<file path="src/rtl/sync_fifo_pkg.sv">
// Shared definitions for sync_fifo_flags.
//   - ptr_width():         pointer/count width for a given depth (one extra MSB for wrap).
//   - FIFO_MODE_STD/FWFT:  values for the FWFT parameter.
//   - fifo_params_legal(): elaboration-time legality check used by the top.
package sync_fifo_pkg;

    localparam int unsigned FIFO_MODE_STD  = 0;
    localparam int unsigned FIFO_MODE_FWFT = 1;

    function automatic int unsigned ptr_width(input int unsigned depth);
        return $clog2(depth) + 1;
    endfunction

    function automatic bit fifo_params_legal(input int unsigned width,
                                             input int unsigned depth,
                                             input int unsigned af_level,
                                             input int unsigned ae_level,
                                             input int unsigned fwft);
        return (width >= 1) && (depth >= 4) && ((depth & (depth - 1)) == 0) &&
               (af_level <= depth) && (ae_level < af_level) && (fwft <= 1);
    endfunction

endpackage

</file>
<file path="src/rtl/fifo_mem.sv">
// Simple dual-port RAM backing sync_fifo_flags.
// Ports:
//   clk_i, rst_ni          clock, async active-low reset (read register only)
//   wr_en_i/wr_addr_i/wr_data_i   synchronous write port
//   rd_en_i/rd_addr_i      read port; rd_en_i only matters when REG_RD = 1
//   rd_data_o              registered read data (REG_RD = 1) or combinational (REG_RD = 0)
// The array itself is never reset.
module fifo_mem #(
    parameter int unsigned WIDTH  = 8,
    parameter int unsigned DEPTH  = 32,
    parameter bit          REG_RD = 1'b1
) (
    input  logic                     clk_i,
    input  logic                     rst_ni,
    input  logic                     wr_en_i,
    input  logic [$clog2(DEPTH)-1:0] wr_addr_i,
    input  logic [WIDTH-1:0]         wr_data_i,
    input  logic                     rd_en_i,
    input  logic [$clog2(DEPTH)-1:0] rd_addr_i,
    output logic [WIDTH-1:0]         rd_data_o
);

    logic [WIDTH-1:0] mem_q [DEPTH];

    always_ff @(posedge clk_i) begin
        if (wr_en_i) begin
            mem_q[wr_addr_i] <= wr_data_i;
        end
    end

    if (REG_RD) begin : gen_reg_rd
        logic [WIDTH-1:0] rd_data_q, rd_data_d;

        always_comb begin
            rd_data_d = rd_data_q;
            if (rd_en_i) begin
                rd_data_d = mem_q[rd_addr_i];
            end
        end

        always_ff @(posedge clk_i or negedge rst_ni) begin
            if (!rst_ni) begin
                rd_data_q <= '0;
            end else begin
                rd_data_q <= rd_data_d;
            end
        end

        assign rd_data_o = rd_data_q;
    end else begin : gen_comb_rd
        assign rd_data_o = mem_q[rd_addr_i];
    end

endmodule

</file>
<file path="src/rtl/sync_fifo_flags.sv">
// Single-clock FIFO with occupancy count, programmable almost-full/almost-empty flags,
// sticky overflow/underflow, synchronous flush and optional first-word-fall-through.
// Ports:
//   CLK, RST                 clock (rising edge), async active-low reset
//   SOFT_CLR                 synchronous flush, wins over WR_EN/R_EN
//   DATA_IN, WR_EN           write data and request
//   R_EN                     read (pop) request
//   DATA_out                 read data (registered, or head entry in FWFT mode)
//   FULL_FLAG, EMPTY_FLAG, ALMOST_FULL, ALMOST_EMPTY, COUNT   registered status
//   OVERFLOW, UNDERFLOW      sticky dropped-write / dropped-read indicators
//   PARITY_ERR               only with SYNC_FIFO_PARITY_EN defined: one-cycle pulse when a
//                            read returns a word whose stored even parity does not match
// Build option: define SYNC_FIFO_PARITY_EN to add a parity bit per entry and PARITY_ERR.
module sync_fifo_flags
    import sync_fifo_pkg::*;
#(
    parameter int unsigned WIDTH    = 8,
    parameter int unsigned DEPTH    = 32,
    parameter int unsigned AF_LEVEL = DEPTH - 4,
    parameter int unsigned AE_LEVEL = 4,
    parameter int unsigned FWFT     = FIFO_MODE_STD
) (
    input  logic                   CLK,
    input  logic                   RST,
    input  logic                   SOFT_CLR,
    input  logic [WIDTH-1:0]       DATA_IN,
    input  logic                   WR_EN,
    input  logic                   R_EN,
    output logic [WIDTH-1:0]       DATA_out,
    output logic                   FULL_FLAG,
    output logic                   EMPTY_FLAG,
    output logic                   ALMOST_FULL,
    output logic                   ALMOST_EMPTY,
    output logic [$clog2(DEPTH):0] COUNT,
    output logic                   OVERFLOW,
`ifdef SYNC_FIFO_PARITY_EN
    output logic                   PARITY_ERR,
`endif
    output logic                   UNDERFLOW
);

    localparam int unsigned AW = $clog2(DEPTH);
    localparam int unsigned PW = ptr_width(DEPTH);
`ifdef SYNC_FIFO_PARITY_EN
    localparam int unsigned MW = WIDTH + 1;
`else
    localparam int unsigned MW = WIDTH;
`endif

    localparam logic [PW-1:0] DEPTH_CNT = PW'(DEPTH);
    localparam logic [PW-1:0] AF_CNT    = PW'(AF_LEVEL);
    localparam logic [PW-1:0] AE_CNT    = PW'(AE_LEVEL);

    if (!fifo_params_legal(WIDTH, DEPTH, AF_LEVEL, AE_LEVEL, FWFT)) begin : gen_param_err
        $error("sync_fifo_flags: illegal WIDTH/DEPTH/AF_LEVEL/AE_LEVEL/FWFT combination");
    end

    logic [PW-1:0] wr_ptr_q, wr_ptr_d;
    logic [PW-1:0] rd_ptr_q, rd_ptr_d;
    logic [PW-1:0] count_q, count_d;
    logic          full_q, full_d;
    logic          empty_q, empty_d;
    logic          afull_q, afull_d;
    logic          aempty_q, aempty_d;
    logic          ovf_q, ovf_d;
    logic          unf_q, unf_d;
    logic          wr_acc, rd_acc;
    logic [MW-1:0] wr_word, rd_word;

    always_comb begin
        // A flush cycle accepts nothing, so the RAM and read register stay untouched.
        rd_acc = R_EN && !empty_q && !SOFT_CLR;
        wr_acc = WR_EN && (!full_q || rd_acc) && !SOFT_CLR;

        wr_ptr_d = wr_ptr_q;
        rd_ptr_d = rd_ptr_q;
        ovf_d    = ovf_q;
        unf_d    = unf_q;

        if (SOFT_CLR) begin
            wr_ptr_d = '0;
            rd_ptr_d = '0;
            ovf_d    = 1'b0;
            unf_d    = 1'b0;
        end else begin
            if (wr_acc) wr_ptr_d = wr_ptr_q + 1'b1;
            if (rd_acc) rd_ptr_d = rd_ptr_q + 1'b1;
            if (WR_EN && !wr_acc) ovf_d = 1'b1;
            if (R_EN && !rd_acc)  unf_d = 1'b1;
        end

        // Pointers wrap modulo 2*DEPTH, so the difference is the occupancy 0..DEPTH.
        count_d  = wr_ptr_d - rd_ptr_d;
        full_d   = (count_d == DEPTH_CNT);
        empty_d  = (count_d == '0);
        afull_d  = (count_d >= AF_CNT);
        aempty_d = (count_d <= AE_CNT);
    end

    always_ff @(posedge CLK or negedge RST) begin
        if (!RST) begin
            wr_ptr_q <= '0;
            rd_ptr_q <= '0;
            count_q  <= '0;
            full_q   <= 1'b0;
            empty_q  <= 1'b1;
            afull_q  <= 1'b0;
            aempty_q <= 1'b1;
            ovf_q    <= 1'b0;
            unf_q    <= 1'b0;
        end else begin
            wr_ptr_q <= wr_ptr_d;
            rd_ptr_q <= rd_ptr_d;
            count_q  <= count_d;
            full_q   <= full_d;
            empty_q  <= empty_d;
            afull_q  <= afull_d;
            aempty_q <= aempty_d;
            ovf_q    <= ovf_d;
            unf_q    <= unf_d;
        end
    end

`ifdef SYNC_FIFO_PARITY_EN
    assign wr_word = {^DATA_IN, DATA_IN};
`else
    assign wr_word = DATA_IN;
`endif

    fifo_mem #(
        .WIDTH  (MW),
        .DEPTH  (DEPTH),
        .REG_RD (FWFT == FIFO_MODE_STD)
    ) u_mem (
        .clk_i     (CLK),
        .rst_ni    (RST),
        .wr_en_i   (wr_acc),
        .wr_addr_i (wr_ptr_q[AW-1:0]),
        .wr_data_i (wr_word),
        .rd_en_i   (rd_acc),
        .rd_addr_i (rd_ptr_q[AW-1:0]),
        .rd_data_o (rd_word)
    );

    if (FWFT == FIFO_MODE_FWFT) begin : gen_fwft_out
        // Stale RAM contents are masked so an empty FIFO always presents zero.
        assign DATA_out = empty_q ? '0 : rd_word[WIDTH-1:0];
    end else begin : gen_std_out
        assign DATA_out = rd_word[WIDTH-1:0];
    end

`ifdef SYNC_FIFO_PARITY_EN
    if (FWFT == FIFO_MODE_FWFT) begin : gen_fwft_par
        // The popped word is the head seen before the edge; flag it as the edge advances.
        logic par_err_q, par_err_d;
        assign par_err_d = rd_acc && (^rd_word);
        always_ff @(posedge CLK or negedge RST) begin
            if (!RST) par_err_q <= 1'b0;
            else      par_err_q <= par_err_d;
        end
        assign PARITY_ERR = par_err_q;
    end else begin : gen_std_par
        // Both terms are flop outputs: the read-valid flag and the registered RAM word.
        logic rd_vld_q, rd_vld_d;
        assign rd_vld_d = rd_acc;
        always_ff @(posedge CLK or negedge RST) begin
            if (!RST) rd_vld_q <= 1'b0;
            else      rd_vld_q <= rd_vld_d;
        end
        assign PARITY_ERR = rd_vld_q && (^rd_word);
    end
`endif

    assign COUNT        = count_q;
    assign FULL_FLAG    = full_q;
    assign EMPTY_FLAG   = empty_q;
    assign ALMOST_FULL  = afull_q;
    assign ALMOST_EMPTY = aempty_q;
    assign OVERFLOW     = ovf_q;
    assign UNDERFLOW    = unf_q;

endmodule

</file>
<file path="config.mk">
export PLATFORM = ihp-sg13g2
export DESIGN_NAME = sync_fifo_flags
export DESIGN_NICKNAME = d
export VERILOG_FILES = /design/src/rtl/sync_fifo_pkg.sv /design/src/rtl/fifo_mem.sv /design/src/rtl/sync_fifo_flags.sv
export SDC_FILE = /design/constraint.sdc
export NUM_CORES = 1
export LEC_CHECK = 0
export BUFFER_PORTS_ARGS = -buffer_cell sg13g2_buf_2
export CAP_MARGIN = 20
export CORE_MARGIN = 35
export CORE_UTILIZATION = 63
export CTS_CLUSTER_SIZE = 4
export DETAILED_ROUTE_END_ITERATION = 7
export GPL_TIMING_DRIVEN = 0
export MAX_ROUTING_LAYER = Metal4
export PLACE_DENSITY = 0.84
export REMOVE_ABC_BUFFERS = 1
export SLEW_MARGIN = 20
export SYNTH_ARGS = -nofsm -noshare
export SYNTH_HDL_FRONTEND = slang
export SYNTH_SLANG_ARGS = --single-unit
</file>
<file path="constraint.sdc">
create_clock -name CLK -period 6.15 [get_ports CLK]
set_input_delay 1.23 -clock CLK [delete_from_list [all_inputs] [get_ports CLK]]
set_output_delay 1.23 -clock CLK [all_outputs]
set_load 0.03 [all_outputs]
</file>
==> results of run 1 <==
[cell usage in the layout, fill, tap and decap left out, types with 7 or more instances in the layout]
cell        n
mux2_1    289
dfrbpq_1  288
tiehi     256
buf_1      98
buf_16     96
mux4_1     55
nand2_1    42
nor2_1     34
buf_2      32
o21ai_1    29
nand2b_1   28
a21oi_1    27
nor2b_1    16
xnor2_1    15
a221oi_1   14
nand3_1    13
inv_1      10
xor2_1      9
nor3_1      9
nand4_1     7
and2_1      7
a21o_1      7
[per-layer routing]
| metal | vias up | GRT usage (%) | wire [um] |
|---|---|---|---|
| Metal4 | 0 | 1.22 | 3610 |
| Metal5 | - | - | 0 |
| Metal2 | 4550 | 22.8 | 26400 |
| Metal1 | 4488 | - | - |
| Metal3 | 400 | 14.0 | 22000 |
[power by group]
part	switching (uW)	total, uW	internal, uW
registers	49.4	2740	2690
logic	220	397	177
clock network	794	3060	2270
total	1060	6200	5140
[cell type report]
class / instances / area, sq um
multi-input combinational: 625 / 10100
timing repair buffer: 130 / 1000
sequential: 288 / 14100
clock buffer: 97 / 4380
inverter: 10 / 54.4
tie: 256 / 1860
fill: 1177 / 7780
[worst register-to-register path, stage by stage (launching register included)]
cell and delay [ps]:
dfrbpq_1 200, buf_1 200, buf_1 250, nor2_1 70
mux2_1 200, nand3b_1 190, a221oi_1 350, buf_1 260
o21ai_1 100, a21o_1 180, a221oi_1 200, a221oi_1 100
or3_1 180
[path summary, 6_finish.rpt]
check                                      start                              to  slack [ps]
max                                     SOFT_CLR            EMPTY_FLAG$_DFF_PN1_        2810
min                        UNDERFLOW$_DFFE_PN0P_           UNDERFLOW$_DFFE_PN0P_         280
max reg2reg                rd_ptr_q[0]$_DFF_PN0_            EMPTY_FLAG$_DFF_PN1_        3540
min reg2reg                UNDERFLOW$_DFFE_PN0P_           UNDERFLOW$_DFFE_PN0P_         280
max in group asynchronous                    RST  u_mem.rd_data_o[4]$_DFFE_PN0P_        4600
min in group asynchronous                    RST           wr_ptr_q[0]$_DFF_PN0_        1220
[registers in the layout, summed over array words and instances, names as in the netlist]
| register | count |
|---|---|
| ALMOST_EMPTY | 1 |
| ALMOST_FULL | 1 |
| COUNT | 6 |
| EMPTY_FLAG | 1 |
| FULL_FLAG | 1 |
| OVERFLOW | 1 |
| UNDERFLOW | 1 |
| rd_ptr_q | 6 |
| u_mem.mem_q | 256 |
| u_mem.rd_data_o | 8 |
| wr_ptr_q | 6 |
[through the flow]
step | cell area (sq um) | hold WS [ps] | total power [uW]
after floorplan | 26100 | 297 | 3000
after global placement | 26400 | 273 | 3140
after detailed placement | 27100 | 274 | 3140
after CTS | 31500 | 280 | 6190
after global routing | 31500 | 296 | 6320
final | 31500 | 280 | 6200
[cells by family (layout without fill, tap and decap cells)]
group	after synthesis	after routing	share of synthesized area [%]
AOI/OAI and AO/OA	80	80	3.34
xor gates and xnor gates	24	24	1.39
buffers and inverters	122	237	3.79
DFF	288	288	56.1
muxes	344	344	29.2
other	1	256	0.0289
and+or+nand+nor	177	177	6.14
==> run_results.csv, run 1 <==
group,metric,value,unit
die,tapCellCount,0,
worst_setup_path,max_stage_delay,270,ps
cts,htreeDepth,4,
power_and_ir_drop,leakagePower,0.798,uW
route,ant_nets,0,
worst_setup_path,start_kind,"primary input",
final_layout,antennaDiodeCount,0,
placement,hpwl,34.0,mm
global_route,grt_pass1_vias,9958,
global_route,antenna_found_initial,0,
worst_setup_path,rr_worst_depth,12,
sta,rsz0062_at_grt,"no",
cts,cts_root_buffer,"buf_8",
die,dieArea,0.0728,sq mm
yosys,synth_flop_cell,"dfrbpq_1",
sta,worst_pin_slew,596,ps
route,drc,0,
yosys,netlist.area_leader.share,56.1,%
yosys,netlist_area,0.0251,sq mm
worst_setup_path,critPathArrivalTime,3620,ps
global_route,gr-total-overflow,0,
global_route,grt_first_pass_wirelength,77.6,mm
power_and_ir_drop,peakVddDrop,2.46,mV
yosys,synth_area_per_cell,24.3,sq um
die,core.rowCount,52,
cts,clockBufferDepth,3,
sta,relSlewSlack,76.2,%
flow_run,maxCapViolCount,0,
global_route,grt_max_degree,17,
die,ioPinCount,33,
worst_setup_path,cp_slowest_cell,"nand3b_1",
die,coreArea,0.0392,sq mm
yosys,synth-seq-cells,288,
sta,fin_crit_sh,54.4,%
placement,place_inst,1309,
sta,clock_skew,8.75,ps
sta,drv_fanout,1,
die,die_h,270,um
final_layout,drive_above_1_share,9.53,%
route,drt_iter0_drc,579,
yosys,yosys.cell_count.top_type,"mux2_1",
yosys,yosysSeqAreaShare,56.1,%
worst_setup_path,cp-end-kind,"register",
worst_setup_path,critPathKind,"primary input to register",
route,dr.pass1.iters,4,
placement,dpl_worst_slack,2520,ps
yosys,yosys.area.top_type,"dfrbpq_1",
final_layout,syn_to_final_growth,25.2,%
worst_setup_path,cp.depth,14,
hold_path,hp-class,"register to register",
sta,tns,0,ps
placement,port_buffers,32,
final_layout,nets,1413,
power_and_ir_drop,p_per_area,197,mW/mm^2
cts,clk_pin_slew,20,ps
worst_setup_path,worst-path-buf-inv,5,
final_layout,final_core_util,80.2,%
sta,report.final.slew_viol_count,0,
yosys,synth_commonest_cells,"289 x mux2_1, 288 x dfrbpq_1, 97 x buf_1",
sta,fin_ws,2810,ps
worst_setup_path,path_cells,"buf_2, buf_1, buf_1, nand3b_1, buf_1, a21o_1, nor4_1, a221oi_1, buf_1, o21ai_1, a21o_1, a221oi_1, a221oi_1, or3_1",
final_layout,post_layout_nonfiller_instances,1406,
hold_path,holdPathStages,2,
cts,cts_resized,0,
sta,setup_viol,0,
route,via_per_inst,6.71,
sta,hold_viol_final,0,
yosys,yosys.cell_types.count,33,
cts,cts_tree,"built",
cts,clock-sinks,288,
status,violations,"fanout limit",
route,wire_per_inst,37.0,um
cts,numCtsBuffers,89,
cts,cts_setup_buffers,0,
die,start_util,64.1,%
sta,period_needed,3340,ps
route,drt_wl_total,52.0,mm
global_route,grt.total_usage,12.8,%
worst_setup_path,required,6430,ps
status,outcome,"complete, but fails checks",
sta,fmax,0.299,GHz
worst_setup_path,crit_fanout,8,
worst_setup_path,critical_path.most_common_cell,"buf_1",
worst_setup_path,crit_family,"compound AO/OA/AOI/OAI gates",
cts,clock_latency,400,ps
yosys,synth_cells,1036,
yosys,yosysWarnings,1,
route,via_count,9438,
placement,place_congestion,0.589,
cts,ctsHoldBuffers,0,
die,die_width,270,um
yosys,ys_top_cells_by_area,"dfrbpq_1 56%, mux2_1 21%, mux4_1 8.3%",
No activity file was read; power rests on OpenSTA's default activity.
==> inputs of run 2 (changes only) <==
--- a/config.mk
+++ b/config.mk
@@ -8,12 +8,12 @@
 export BUFFER_PORTS_ARGS = -buffer_cell sg13g2_buf_2
 export CAP_MARGIN = 20
 export CORE_MARGIN = 35
-export CORE_UTILIZATION = 63
+export CORE_UTILIZATION = 61
 export CTS_CLUSTER_SIZE = 4
 export DETAILED_ROUTE_END_ITERATION = 7
 export GPL_TIMING_DRIVEN = 0
 export MAX_ROUTING_LAYER = Metal4
-export PLACE_DENSITY = 0.84
+export PLACE_DENSITY = 0.82
 export REMOVE_ABC_BUFFERS = 1
 export SLEW_MARGIN = 20
 export SYNTH_ARGS = -nofsm -noshare
==> constraint.sdc (replaced) <==
create_clock -name CLK -period 3.4 [get_ports CLK]
set_input_delay 0.68 -clock CLK [delete_from_list [all_inputs] [get_ports CLK]]
set_output_delay 0.68 -clock CLK [all_outputs]
set_load 0.03 [all_outputs]
==> run 2 against run 1 <==
Effect of this change:
- utilization shrank 1.1 points
- the run still ends with fanout limit unresolved
- register-to-register slack lost 2800 ps
- clock skew shrank 1.5 ps
- highest routed layer unchanged
- sequential share of layout area is essentially flat
==> run_results.csv, run 2 (synthesis results as in run 1) <==
group,metric,value,unit
route,via_count,9122,
sta,tns,0,ps
cts,htreeDepth,4,
worst_setup_path,critPathArrivalTime,3020,ps
sta,relSlewSlack,76.6,%
die,coreArea,0.0398,sq mm
sta,hold_viol_final,0,
die,die_width,273,um
route,wire_per_inst,35.5,um
worst_setup_path,crit_fanout,8,
route,ant_nets,0,
global_route,grt.total_usage,12.2,%
final_layout,largest-register,"u_mem.mem_q",
sta,fmax,0.364,GHz
hold_path,hp-class,"register to register",
global_route,grt_max_degree,17,
die,ioPinCount,33,
sta,setup_viol,0,
cts,clk_pin_slew,20,ps
route,via_per_inst,6.48,
status,outcome,"complete, but fails checks",
final_layout,syn_to_final_growth,25.2,%
sta,worst_pin_slew,586,ps
worst_setup_path,cp_slowest_cell,"nand3b_1",
cts,cts_resized,0,
sta,rsz0062_at_grt,"no",
cts,clockBufferDepth,3,
final_layout,final_cell_mix,"289 x mux2_1, 288 x dfrbpq_1, 256 x tiehi",
final_layout,nets,1415,
final_layout,final_common_cell,"mux2_1",
global_route,grt_first_pass_wirelength,75.0,mm
final_layout,post_layout_nonfiller_instances,1408,
die,core.rowCount,52,
worst_setup_path,worst-path-buf-inv,5,
final_layout,antennaDiodeCount,0,
placement,place_inst,1311,
cts,cts_tree,"built",
global_route,grt_pass1_vias,9606,
cts,ctsHoldBuffers,0,
final_layout,largest_reg_flops,256,
placement,hpwl,34.9,mm
worst_setup_path,crit_family,"compound AO/OA/AOI/OAI gates",
sta,drv_fanout,1,
worst_setup_path,path_cells,"buf_2, buf_1, buf_1, nand3b_1, buf_1, a21o_1, nor4_1, a221oi_1, buf_1, o21ai_1, a21o_1, nand2_1, a221oi_1, a21o_1",
worst_setup_path,start_kind,"primary input",
sta,period_needed,2750,ps
flow_run,maxCapViolCount,0,
global_route,gr-total-overflow,0,
die,start_util,63.1,%
placement,place_congestion,0.606,
worst_setup_path,cp-end-kind,"register",
sta,report.final.slew_viol_count,0,
route,drt_iter0_drc,574,
power_and_ir_drop,leakagePower,0.818,uW
worst_setup_path,critPathKind,"primary input to register",
worst_setup_path,required,3670,ps
worst_setup_path,max_stage_delay,280,ps
final_layout,drive_above_1_share,9.52,%
cts,clock_latency,400,ps
status,violations,"fanout limit",
worst_setup_path,critical_path.most_common_cell,"buf_1",
cts,cts_root_buffer,"buf_8",
route,drc,0,
placement,port_buffers,32,
power_and_ir_drop,peakVddDrop,4.88,mV
route,dr.pass1.iters,5,
die,dieArea,0.0745,sq mm
power_and_ir_drop,p_per_area,355,mW/mm^2
die,tapCellCount,0,
sta,fin_crit_sh,80.8,%
sta,clock_skew,7.28,ps
global_route,antenna_found_initial,0,
die,die_h,273,um
cts,cts_setup_buffers,0,
cts,clock-sinks,288,
route,drt_wl_total,50.0,mm
cts,numCtsBuffers,89,
==> run 2: power breakdown <==
group          internal (uW)  switching, uW
Sequential              4870           73.6
Clock                   4100           1410
Combinational            321            393
Total                   9290           1880
==> run 2: worst paths after layout <==
kind	startpoint	endpoint	slack [ps]	cells after the start
max in group asynchronous	RST	ALMOST_EMPTY$_DFF_PN1_	1990	5
worst min register to register	u_mem.rd_data_o[6]$_DFFE_PN0P_	u_mem.rd_data_o[6]$_DFFE_PN0P_	290	2
worst max-delay path	SOFT_CLR	ALMOST_FULL$_DFF_PN0_	650	14
min in group asynchronous	RST	wr_ptr_q[3]$_DFF_PN0_	670	2
worst min-delay path	u_mem.rd_data_o[6]$_DFFE_PN0P_	u_mem.rd_data_o[6]$_DFFE_PN0P_	290	2
worst max register to register	rd_ptr_q[0]$_DFF_PN0_	EMPTY_FLAG$_DFF_PN1_	750	13
==> run 2: area by class of cell <==
class,count,area [sq um]
inverters,10,54.4
fillers,1278,8330
repair buffers,132,1020
clock buffers,97,4380
multi-input cells,625,10100
tie cells,256,1860
flip-flops and latches,288,14100
==> run 2: layer usage <==
metal   global-route usage (%)  routed length (um)
Metal5                       -                   0
Metal4                   0.357                1860
Metal3                    14.2               22100
Metal2                    21.6               26000
==> run 2: per-stage QoR <==
stage | hold WS [ps] | area [sq um] | total power (uW) | worst slack, ps | utilization [%]
2_1_floorplan | 297 | 26100 | 5430 | 61.9 | -
3_3_place_gp | 270 | 26400 | 5680 | -904 | 66.3
3_5_place_dp | 281 | 27100 | 5670 | 362 | 68.1
4_1_cts | 287 | 31500 | 11200 | 738 | 79.1
5_1_grt | 315 | 31500 | 11400 | 510 | 79.1
6_report | 288 | 31500 | 11200 | 653 | 79.1
==> run 2: worst reg2reg max path, stage by stage, from the launching register on <==
cell	delay, ps
dfrbpq_1	160
buf_1	160
buf_1	220
buf_1	230
nor2b_1	120
mux2_1	200
nand3b_1	190
a221oi_1	290
buf_1	230
o21ai_1	120
a21o_1	190
a221oi_1	160
a221oi_1	90
or3_1	170
